==> src/rtl/cpu_input_port.sv <==
// cpu_input_port: producer end of the CPU input handshake (in/control/status).
// Words pushed via wr_en/wr_data are queued in a DEPTH-word FIFO. The head
// word is presented on `in` with `control` high, and popped when the CPU
// strobes `status`.
// Optional build macro CPU_INPUT_PORT_STICKY_EN: when the FIFO drains, `in`
// and `control` hold the last presented word instead of clearing.
module cpu_input_port #(
  parameter int DEPTH = 4,
  parameter int AW    = 2
) (
  input  logic          clk,
  input  logic          rst_n,
  input  logic [15:0]   wr_data,
  input  logic          wr_en,
  input  logic          status,
  output logic [15:0]   in,
  output logic          control,
  output logic          full,
  output logic [AW:0]   count,
  output logic          overflow
);

  localparam logic [AW:0] CNT_ONE  = (AW+1)'(1);
  localparam logic [AW:0] CNT_LAST = (AW+1)'(DEPTH - 1);

  typedef enum logic [1:0] {
    S_EMPTY,
    S_AVAIL,
    S_FULL
  } state_t;

  state_t        state, state_d;
  logic [15:0]   mem [DEPTH];
  logic [AW-1:0] rd_ptr, wr_ptr, rd_next, wr_next;
  logic [AW:0]   count_d;
  logic [15:0]   head, in_d;
  logic          control_d;
  logic          pop, push, drop;

  // Handshake decode, pointer/count/state update and next presented word.
  always_comb begin
    pop     = status && control && (state != S_EMPTY);
    push    = wr_en && ((state != S_FULL) || pop);
    drop    = wr_en && !push;
    rd_next = pop  ? rd_ptr + AW'(1) : rd_ptr;
    wr_next = push ? wr_ptr + AW'(1) : wr_ptr;
    count_d = count;
    state_d = state;
    if (push && !pop)
      count_d = count + CNT_ONE;
    else if (pop && !push)
      count_d = count - CNT_ONE;

    case (state)
      S_EMPTY: if (push) state_d = S_AVAIL;
      S_AVAIL: begin
        if (push && !pop && (count == CNT_LAST))
          state_d = S_FULL;
        else if (pop && !push && (count == CNT_ONE))
          state_d = S_EMPTY;
      end
      S_FULL:  if (pop && !push) state_d = S_AVAIL;
      default: state_d = S_EMPTY;
    endcase

    // The slot being written this edge can become the new head (push into
    // an empty FIFO, or push+pop with one word held): bypass the array.
    head = (push && (wr_ptr == rd_next)) ? wr_data : mem[rd_next];

`ifdef CPU_INPUT_PORT_STICKY_EN
    in_d      = (count_d != '0) ? head : in;
    control_d = (count_d != '0) || control;
`else
    in_d      = (count_d != '0) ? head : '0;
    control_d = (count_d != '0);
`endif
  end

  // Control state, pointers and registered CPU-facing outputs.
  always_ff @(posedge clk or negedge rst_n) begin
    if (!rst_n) begin
      state    <= S_EMPTY;
      rd_ptr   <= '0;
      wr_ptr   <= '0;
      count    <= '0;
      in       <= '0;
      control  <= 1'b0;
      overflow <= 1'b0;
    end else begin
      state    <= state_d;
      rd_ptr   <= rd_next;
      wr_ptr   <= wr_next;
      count    <= count_d;
      in       <= in_d;
      control  <= control_d;
      if (drop)
        overflow <= 1'b1;
    end
  end

  // Word storage; contents are only read once written, so no reset needed.
  always_ff @(posedge clk) begin
    if (push)
      mem[wr_ptr] <= wr_data;
  end

  assign full = (state == S_FULL);

endmodule

==> config.mk <==
export PLATFORM = asap7
export DESIGN_NAME = cpu_input_port
export DESIGN_NICKNAME = d
export VERILOG_FILES = /design/src/rtl/cpu_input_port.sv
export SDC_FILE = /design/constraint.sdc
export NUM_CORES = 1
export LEC_CHECK = 0
export ABC_AREA = 1
export BUFFER_PORTS_ARGS = -buffer_cell BUFx4_ASAP7_75t_R
export CORE_ASPECT_RATIO = 0.8
export CORE_MARGIN = 2
export CORE_UTILIZATION = 65
export CORNER = TC
export CTS_CLUSTER_DIAMETER = 30
export DETAILED_ROUTE_END_ITERATION = 8
export HOLD_SLACK_MARGIN = 8.0
export PLACE_DENSITY = 0.87
export SYNTH_ARGS = -nofsm -noshare
export SYNTH_HDL_FRONTEND = slang
export SYNTH_SLANG_ARGS = --single-unit
export TNS_END_PERCENT = 20
==> constraint.sdc <==
# times in ps, capacitances in fF
create_clock -name clk -period 920 [get_ports clk]
set_input_delay 46 -clock clk [delete_from_list [all_inputs] [get_ports clk]]
set_output_delay 46 -clock clk [all_outputs]
set_load 3 [all_outputs]
After elaboration in Yosys (flattened, before gate mapping). Memories as Yosys holds them, arrays and structs flattened. Index checks and enable logic that the tools add are counted.

Bits in latches: 0. Input port bits: 20. Output and inout bits: 22. Memories: 1. Bits in writable memories: 64. Logic and storage cells: 49. Memory bits (read-only): 0. Bits in registers: 27.

Memories: mem (words 4, bits a word 16, rd ports 1, clocked after Yosys merged registers in 0, write ports 1, RTL line 33) `logic [15:0] mem [DEPTH];`.

Shift-type cells: 0. Divide/modulo/power cells: 0. Bitwise logic cells: 0. Multipliers: 0. Reductions and logical operators: 16. Magnitude comparators: 0. Multiplexer cells: 12. Add/subtract/negate cells: 4. Eq/ne operators: 9.

Operators with widths (number): $mux 16 (2); $mux 2 (5); $logic_and 1x1->1 (9); $mux 3 (2); $pmux 2 s3 (1); $add 2x1->2 const B (2); $ne 2x2->1 const B (2); $add 3x1->3 const B (1); $eq 3x1->1 const B (1); $eq 3x2->1 const B (1); $ne 3x3->1 const B (1); $reduce_and 3->1 (1); $reduce_bool 3->1 (1); $sub 3x1->3 const B (1); $eq 2x1->1 const B (1); $eq 2x2->1 (1); $eq 2x2->1 const B (1); $logic_not 1->1 (2); $logic_not 2->1 (1); $mux 1 (2); $ne 2x1->1 const B (1); $reduce_bool 2->1 (1); $logic_or 1x1->1 (1).

Logic depth before layout (Yosys ltp). Gate-level depths: netlist (run 1).

Depth after elaboration: 10. Gate-level depth with buffers: 11. Gate-level depth less buffers: 10.

Least setup slack after synthesis (run 1). OpenSTA, ideal clock, no wires.

Path type: flip-flop to flip-flop. Start point: reg state[0]. End point: reg in[5]. Library setup time: 28.1 ps. Slack: 573.6 ps. Stages on the path, launching flop included: 11. Data required time: 891.9 ps. Clock period less this slack: 346.4 ps. Data arrival time: 318.3 ps. Cells stage by stage: DFFASRHQNx1 NAND2x2 INVx2 NOR2x2 NAND2x2 NAND2x1 XOR2x2 NAND2x2 BUFx6f NAND2x1 AOI21x1.

Longest elaborated chain between the ends: 10. Elaborated cells on any way between the ends: 18. Classes of those cells: 2 x eq/ne; 5 x mux; 10 x reduce/logical; 1 x memory.

RTL lines: start, declared (RTL line 32) `state_t state, state_d;`; start signal, assigned (RTL line 90) `state <= state_d;`; $reduce_bool 2->1 (RTL line 42) `pop = status && control && (state != S_EMPTY);`; $logic_and 1x1->1 (RTL line 42); $logic_or 1x1->1 (RTL line 43) `push = wr_en && ((state != S_FULL) || pop);`; $logic_and 1x1->1 (RTL line 43); $logic_not 1->1 (RTL line 51) `else if (pop && !push)`; $logic_and 1x1->1 (RTL line 51); $mux 3 (RTL line 51); $mux 3 (RTL line 49) `if (push && !pop)`; $reduce_bool 3->1 (RTL line 74) `in_d = (count_d != '0) ? head : '0;`; $mux 16 * (RTL line 74); net in_d[5] (RTL line 36) `logic [15:0] head, in_d;`; end signal, assigned (RTL line 94) `in <= in_d;`; end, declared (RTL line 16) `output logic [15:0] in,`.

The timed path passes the listed nets; every way through them passes the cells marked *. A chain may end at the register's enable or synchronous reset.

Worst setup path after layout (run 1).
Start point: reg state[0]. End point: reg in[11].

Same word-level chain as after synthesis.

==> run_results.csv, run 1 <==
group,metric,value,unit
run_status,status,"complete, no violations",
layout,syn2layout_area_growth,13.0,%
sta,tns,0,ps
global_routing,grt_pass1_wl,2110,um
pwr,power,765,uW
sta,period_needed,484,ps
route,wl,1290,um
placed_design,place.port_buffers,41,
layout,multi_input_area,36.8,um^2
floorplanning,dieArea,207,um^2
yosys,yosysTopAreaCellShare,26.7,%
cts,cts-root-buf,"BUFx4",
pwr,intPower,431,uW
worst_setup_path,regToRegSetupSlack,436,ps
layout,fin_nets,601,
pwr,powerDensity,9690,mW/mm^2
yosys,synthTopCellsByArea,"DFFHQNx1, DFFASRHQNx1, AOI21x1",
layout,final_common_cell,"AOI21x1",
route,wirelength_m2,493,um
floorplanning,die_h,13.3,um
route,drtIter0Drc,76,
sta,timing_hold_violations_final,0,
sta,period_share,52.6,%
pwr,p_seq_share,35.2,%
worst_setup_path,path_class,"flip-flop to flip-flop",
layout,drive_above_1_share,17.4,%
global_routing,first_global_vias,4299,
pwr,swShare,43.7,%
yosys,yosysWarnings,1,
min_path,hold_end,"mem[1][3]",
min_path,min_from,"wr_data[3]",
global_routing,grt_overflow,0,
pwr,ir_worst_vdd,3.18,mV
route,ant_nets,0,
sta,setup_viol,0,
worst_setup_path,reg2reg_from,"state[0]",
worst_setup_path,cp_max_fo,33,
yosys,synth_top_area_cell,"DFFHQNx1",
sta,rsz0062_at_grt,"false",
sta,setup_slack,436,ps
yosys,avgSynthCellArea,0.137,um^2
yosys,netlist_area,69.9,um^2
sta,finalMaxSlewViolations,0,
cts,numCtsBuffers,9,
worst_setup_path,end_kind,"flip-flop",
cts,cts.htree.levels,3,
sta,tightest_slew,188,ps
floorplanning,start_util,68.2,%
sta,slew_headroom,41.3,%
worst_setup_path,startpoint_type,"flip-flop",
worst_setup_path,worstRegToRegCells,9,
worst_setup_path,crit_arrival,530,ps
layout,layoutNonFillerInstCount,652,
worst_setup_path,rr_endpoint,"in[11]",
route,vias,4504,
pwr,p_switching,334,uW
yosys,yosys_register_bits,91,
floorplanning,core,102,um^2
cts,insertion_delay,66,ps
pwr,pwr-share-comb,52.7,%
cts,cts_buffer_depth,2,
route,wl_m3,635,um
layout,final_cell_mix,"AOI21x1, NOR2x1, AO21x1",
cts,clkTransAtPathRegs,28,ps
min_path,hold_depth,2,
job,cap_violations,0,
yosys,yosysUniqueCellTypes,23,
placed_design,dp_cells,621,
cts,cts.sinks,91,
worst_setup_path,cp.required,966,ps
placed_design,place.gp.congestion,0.539,
floorplanning,row_count,33,
cts,cts_tree,"built",
placed_design,dp_hpwl,923,um
route,drtPass1Iterations,4,
floorplanning,ios,42,
sta,clock_skew,4.87,ps
global_routing,grt_usage,7.77,%
yosys,yosysSeqAreaShare,41.3,%
yosys,syn_inst,512,
layout,antenna_cells,0,
global_routing,grt_max_degree,34,
layout,n_fill_cell,481,
route,via_per_inst,6.91,
pwr,pwr-share-clk,12.1,%
layout,fin_util,77.1,%
min_path,hold_class,"input pin to flip-flop",
placed_design,post-place-ws,439,ps
cts,cts_setup_buffers,0,
sta,timing.fmax,2070,MHz
route,drc,0,
layout,seq_area,28.9,um^2
pwr,leakage,57.7,nW
route,wl_m4,134,um
route,wire_per_inst,1.98,um
floorplanning,die_x,15.6,um
[critical path, cell delays in order, from the launching register on]
cell	delay [ps]
DFFASRHQNx1	86
NAND2x2	21
INVx2	16
NOR2x2	26
NAND2x2	89
NAND2x1	29
XOR2x2	74
NAND2x2	75
NAND2x1	21
AOI21x1	15
[metal layers]
layer	up-vias	share of wire, %	global-route usage (%)
M2	2435	38	17.9
M6	0	0	0
M7	-	0	0
M5	0	2.2	1.74
M3	237	49	15.4
M1	1796	-	-
M4	36	10	2.77
[cell type report]
class,instances,share of cell area (%)
Tap cell,66,2.44
Clock inverter,2,0.240
Tie cell,27,1.49
Clock buffer,14,2.93
Timing Repair Buffer,64,7.71
Sequential cell,91,36.6
Inverter,36,2.09
Multi-Input combinational cell,352,46.5
[power by group through the flow]
| stage | Sequential, mW | Clock [mW] | Combinational, mW |
|---|---|---|---|
| floorplan | 0.267 | 0 | 0.359 |
| global placement | 0.274 | 0 | 0.393 |
| detailed placement | 0.274 | 0 | 0.402 |
| CTS | 0.269 | 0.0927 | 0.404 |
| global route | 0.273 | 0.0961 | 0.423 |
| finish | 0.269 | 0.0923 | 0.404 |
[cell families (layout without fill, tap and decap cells)]
kind of cell	after synthesis	count (layout)	share of synthesized area, %
AO/OA/AOI/OAI	193	193	29.5
AND/OR/NAND/NOR	152	152	21.4
flip-flops	91	91	41.3
buffers and inverters	68	116	6.07
XOR/XNOR	7	7	1.61
other	1	27	0.0625
[per-stage QoR]
| step | cell area [um^2] | hold WS (ps) |
|---|---|---|
| after floorplan | 71.1 | 24.8 |
| after global placement | 75.2 | 61.2 |
| after detailed placement | 75.4 | 61.3 |
| after CTS | 78.1 | 8.14 |
| after global routing | 79.0 | 8.07 |
| final | 79.0 | 11.3 |
[synthesized netlist by cell type, drive strengths merged]
| library cell | instances |
|---|---|
| NAND2 | 50 |
| OR3 | 1 |
| AOI211 | 1 |
| AOI21 | 83 |
| AO21 | 67 |
| DFFASRHQN | 27 |
| INV | 36 |
| OAI22 | 1 |
| XOR2 | 7 |
| AND2 | 2 |
| NAND3 | 16 |
| BUF | 32 |
| TIEHI | 1 |
| OAI21 | 41 |
| DFFHQN | 64 |
| AND3 | 3 |
| NOR2 | 80 |
[worst max-delay path by stage]
stage | depth (start not counted) | start | slack [ps] | end
3_5_place_dp | 9 | state[0] | 439 | in[0]
3_3_place_gp | 9 | state[0] | 449 | in[12]
5_1_grt | 9 | state[0] | 415 | in[3]
2_1_floorplan | 10 | state[0] | 574 | in[5]
6_report | 9 | state[0] | 436 | in[11]
4_1_cts | 9 | state[0] | 436 | in[9]
[state kept, by name, summed over array words and instances (netlist names)]
register,count
mem,64
in,16
count,3
rd_ptr,2
state,2
wr_ptr,2
control,1
overflow,1
[repair_timing]
action | in CTS | in global routing
hold buffers | 3 | 12
resized for setup | 0 | 0
endpoints found under the hold margin | 28 | 30
(Power assumes the default switching activity.)
==> run 2, diff against run 1 <==
- CORE_UTILIZATION: 65 -> 60
- PLACE_DENSITY: 0.87 -> 0.81
- clock period: 920 -> 490 ps (I/O delays scaled with it)
==> run 2 against run 1 <==
Effect of this change: combinational power rose by 90%; critical path depth stayed put; largest power group unchanged; power rose by 83%; critical path type unchanged; first-iteration DRC count grew 57%; sequential share of layout area fell by 0.84 points; largest cell class unchanged.
==> run_results.csv, run 2 (synthesized netlist as in run 1, its figures left out) <==
group,metric,value,unit
worst_setup_path,crit_family,"simple AND/OR/NAND/NOR gates",
global_routing,first_global_vias,4489,
layout,largest_register_ffs,64,
placed_design,place.gp.congestion,0.550,
cts,cts_setup_buffers,0,
cts,cts.htree.levels,3,
worst_setup_path,slowest_delay,87,ps
worst_setup_path,end_kind,"flip-flop",
worst_setup_path,regToRegSetupSlack,118,ps
global_routing,grt_overflow,0,
sta,period_share,75.9,%
floorplanning,start_util,61.7,%
route,drc,0,
floorplanning,row_count,35,
route,drtPass1Iterations,4,
sta,finalMaxSlewViolations,0,
sta,setup_viol,0,
layout,syn2layout_area_growth,15.6,%
sta,tns,0,ps
global_routing,grt_pass1_wl,2230,um
layout,regMostFlops,"mem",
layout,final_common_cell,"AOI21x1",
route,ant_nets,0,
worst_setup_path,path_cells,"NAND2x2 -> NAND2x2 -> NAND2x1 -> BUFx6f -> AOI21x1 -> OAI21x1 -> NAND2x1 -> NAND2x1 -> AOI21x1",
cts,cts.sinks,91,
cts,ctsResizeCount,0,
sta,clock_skew,4.45,ps
route,drtIter0Drc,119,
sta,tightest_slew,160,ps
placed_design,post-place-ws,129,ps
worst_setup_path,slowest_stage,"DFFASRHQNx1",
route,vias,4746,
cts,cts_hold_buf,43,
worst_setup_path,path_common_cell,"NAND2x1",
floorplanning,dieArea,219,um^2
worst_setup_path,rr_endpoint,"in[6]",
sta,period_needed,372,ps
placed_design,dp_hpwl,871,um
layout,top_regs,"mem (64), in (16), count (3)",
worst_setup_path,cp_max_fo,20,
min_path,hold_class,"input pin to flip-flop",
floorplanning,ios,42,
layout,antenna_cells,0,
layout,multi_input_area,36.8,um^2
layout,drive_above_1_share,22.1,%
floorplanning,core,113,um^2
worst_setup_path,cp.required,547,ps
placed_design,place.port_buffers,41,
min_path,min_from,"wr_data[7]",
cts,cts-root-buf,"BUFx4",
sta,timing_hold_violations_final,0,
min_path,hold_end,"in[7]",
route,wl,1330,um
pwr,powerDensity,17300,mW/mm^2
pwr,leakage,58.7,nW
worst_setup_path,path_buf_inv,1,
floorplanning,die_h,13.7,um
cts,cts_tree,"built",
worst_setup_path,worstRegToRegCells,9,
layout,fin_nets,636,
cts,cts_buffer_depth,2,
floorplanning,die_x,16.1,um
min_path,hold_depth,4,
worst_setup_path,crit_arrival,428,ps
route,wire_per_inst,1.92,um
pwr,power,1.40,mW
job,cap_violations,0,
worst_setup_path,reg2reg_from,"state[0]",
sta,rsz0062_at_grt,"false",
cts,clkTransAtPathRegs,25,ps
cts,numCtsBuffers,9,
cts,insertion_delay,65,ps
layout,final_cell_mix,"AOI21x1, NOR2x1, AO21x1",
worst_setup_path,path_class,"flip-flop to flip-flop",
run_status,status,"complete, no violations",
global_routing,grt_usage,7.72,%
layout,n_fill_cell,572,
layout,seq_area,28.9,um^2
worst_setup_path,startpoint_type,"flip-flop",
pwr,ir_worst_vdd,4.40,mV
sta,timing.fmax,2690,MHz
global_routing,grt_max_degree,33,
sta,setup_slack,118,ps
route,via_per_inst,6.87,
worst_setup_path,worst-path-stages,9,
sta,slew_headroom,49.9,%
run 2: power by group:
group,internal [mW],total [mW],leakage (nW),switching (mW)
Combinational,0.310,0.768,37.5,0.457
Clock,0.0558,0.126,1.94,0.0706
Sequential,0.410,0.505,19.3,0.0952
Total,0.776,1.40,58.7,0.623
run 2: worst max path at each step:
stage	from	endpoint	slack, ps
floorplan	state[0]	in[5]	144
global placement	state[0]	in[15]	133
detailed placement	state[0]	in[15]	129
CTS	state[0]	in[15]	124
global route	state[0]	in[10]	105
finish	state[0]	in[6]	118
run 2: metal layers:
metal  global-route usage (%)  wire length, um  up-vias
M1                          -                -     1866
M2                       18.1              546     2615
M3                       15.3              639      234
M4                       2.56              116       31
M5                       1.50               28        0
M6                          0                0        0
M7                          0                0        -
run 2: area by class of cell:
cell class | instances | area share (%)
tap | 70 | 2.52
inverter | 36 | 2.04
timing repair buffer | 99 | 10.7
multi-input combinational | 352 | 45.5
clock buffer | 15 | 1.95
sequential | 91 | 35.7
clock inverter | 1 | 0.0902
tie | 27 | 1.46
run 2: stage by stage:
step	instances	hold slack [ps]	cell area, um^2	utilization, %
detailed placement	628	40.9	75.8	66.9
CTS	687	8.15	80.6	71.1
global route	691	8.33	80.9	71.4
floorplan	538	3.34	71.1	-
finish	691	10.2	80.9	71.4
global placement	628	41.0	75.8	66.9
run 2: tightest hold or removal path, stage by stage:
cell and delay (ps):
BUFx2 15, BUFx4 25, NAND3x1 15, AOI21x1 11
==> run 3, diff against run 2 <==
- CORE_UTILIZATION: 60 -> 54
- PLACE_DENSITY: 0.81 -> 0.78
- clock period: 490 -> 302 ps (I/O delays scaled with it)
==> run 3 against run 2 <==
Effect of this change: the flow now finishes with violations (setup timing); combinational power grew 82%; highest routed layer unchanged; largest power group unchanged; final area grew 6.0%; utilization shrank 3.5 points; critical path type unchanged; register-to-register slack lost 130 ps; fmax grew 20%; clock skew grew 0.26 ps; power grew 76%.
==> run_results.csv, run 3 (synthesized netlist as in run 1, its figures left out) <==
group,metric,value,unit
floorplanning,die_h,14.2,um
pwr,pwr-share-clk,10.3,%
pwr,leakage,67.7,nW
floorplanning,start_util,55.4,%
layout,syn2layout_area_growth,22.5,%
worst_setup_path,rr_endpoint,"in[0]",
floorplanning,ios,42,
floorplanning,row_count,37,
route,drtIter0Drc,78,
job,cap_violations,0,
pwr,intPower,1.40,mW
sta,tns,-91.2,ps
worst_setup_path,path_cells,"NOR2x1 -> NAND2x2 -> NAND2x1 -> NAND2x1 -> XOR2x2 -> BUFx6f -> NAND3x1 -> AOI21x1",
min_path,hold_class,"input pin to flip-flop",
floorplanning,die_x,16.7,um
placed_design,place.port_buffers,41,
floorplanning,dieArea,237,um^2
placed_design,post-place-ws,-9.65,ps
sta,setup_viol,16,
pwr,powerDensity,28700,mW/mm^2
sta,rsz0062_at_grt,"true",
sta,hold_ws,14.9,ps
layout,layoutNonFillerInstCount,726,
route,wirelength_m2,534,um
layout,largest_register_ffs,64,
global_routing,grt_overflow,0,
route,vias,4957,
sta,finalMaxSlewViolations,0,
worst_setup_path,crit_path_start,"control",
route,drc,0,
layout,drive_above_1_share,26.1,%
worst_setup_path,cp_max_fo,16,
placed_design,dp_hpwl,950,um
placed_design,place.gp.congestion,0.588,
cts,cts.sinks,91,
worst_setup_path,regToRegSetupSlack,-8,ps
route,ant_nets,0,
worst_setup_path,worstRegToRegCells,8,
sta,period_share,103,%
sta,slew_headroom,59.7,%
global_routing,first_global_vias,4657,
route,drtPass1Iterations,4,
layout,final_common_cell,"AOI21x1",
worst_setup_path,slowest_stage,"DFFASRHQNx1",
global_routing,grt_usage,7.54,%
worst_setup_path,reg2reg_from,"control",
placed_design,dp_cells,663,
layout,final_cell_mix,"AOI21x1, NOR2x1, AO21x1",
sta,period_needed,310,ps
floorplanning,core,126,um^2
min_path,hold_depth,4,
sta,timing.fmax,3230,MHz
worst_setup_path,path_class,"flip-flop to flip-flop",
pwr,p_seq_share,33.1,%
cts,cts_tree,"built",
min_path,hold_end,"mem[1][11]",
pwr,ir_worst_vdd,8.87,mV
cts,cts_buffer_depth,2,
route,wl,1420,um
pwr,p_switching,1.06,mW
route,wl_m4,142,um
sta,clock_skew,4.71,ps
pwr,pwr-share-comb,56.7,%
worst_setup_path,startpoint_type,"flip-flop",
run_status,failed_checks,"setup timing",
route,topRoutingLayerUsed,"M5",
sta,timing_hold_violations_final,0,
layout,antenna_cells,0,
route,wire_per_inst,1.95,um
sta,setup_slack,-7.90,ps
layout,top_regs,"mem (64), in (16), count (3)",
layout,design_area,85.7,um^2
layout,fin_util,67.9,%
cts,clkTransAtPathRegs,28,ps
cts,cts.htree.levels,3,
layout,regMostFlops,"mem",
layout,fin_nets,667,
cts,insertion_delay,67,ps
run_status,status,"finished, violations left",
route,wl_m3,698,um
worst_setup_path,path_common_cell,"NAND2x1",
pwr,power,2.46,mW
worst_setup_path,slowest_delay,71,ps
pwr,swShare,43.0,%
min_path,min_from,"wr_data[11]",
cts,cts-root-buf,"BUFx4",
global_routing,grt_max_degree,33,
worst_setup_path,end_kind,"flip-flop",
worst_setup_path,cp.required,352,ps
route,via_per_inst,6.83,
global_routing,grt_pass1_wl,2300,um
placed_design,dpl_cell_area,79.5,um^2
sta,tightest_slew,129,ps
worst_setup_path,crit_arrival,360,ps
cts,numCtsBuffers,9,
run 3: critical path: cells and delay by family, from the launching register on:
family / cells / cell delay (ps)
flops: 1 / 71
compound gates: 1 / 13
buf+inv: 1 / 30
xor+xnor: 1 / 42
simple gates: 5 / 124
run 3: how the worst max path moves through the flow:
stage | end | slack, ps | depth (start not counted)
6_report | in[0] | -8 | 8
4_1_cts | in[10] | -4 | 10
3_5_place_dp | in[10] | -10 | 11
5_1_grt | in[2] | -17 | 9
3_3_place_gp | in[6] | -4 | 11
2_1_floorplan | in[5] | -43 | 11
run 3: final cells by class:
class | instances | area, um^2
Fill cell | 648 | 40.6
Multi-Input combinational cell | 352 | 36.8
Sequential cell | 91 | 28.9
Timing Repair Buffer | 130 | 12.8
Tap cell | 74 | 2.16
Clock buffer | 13 | 1.88
Inverter | 36 | 1.66
Tie cell | 27 | 1.18
Clock inverter | 3 | 0.277
run 3: timing repair:
action,4_1_cts,5_1_grt
endpoints found under the hold margin,110,1
gates resized for setup,5,7
hold buffers,38,1
setup buffers,3,2
pin swaps,8,1
cloned,1,2
endpoints found under the setup margin,17,48
run 3: metal layers:
metal	vias to the layer above	GRT usage, %
M1	1928	-
M2	2710	16.7
M3	271	15.4
M4	48	2.35
M5	0	2.17
M6	0	0
M7	-	0
run 3: power groups by stage:
stage          Combinational (mW)  Sequential, mW  Clock (mW)
2_1_floorplan                1.09           0.813           0
3_3_place_gp                 1.34           0.827           0
3_5_place_dp                 1.36           0.830           0
4_1_cts                      1.39           0.814       0.255
5_1_grt                      1.47           0.825       0.267
6_report                     1.40           0.814       0.253
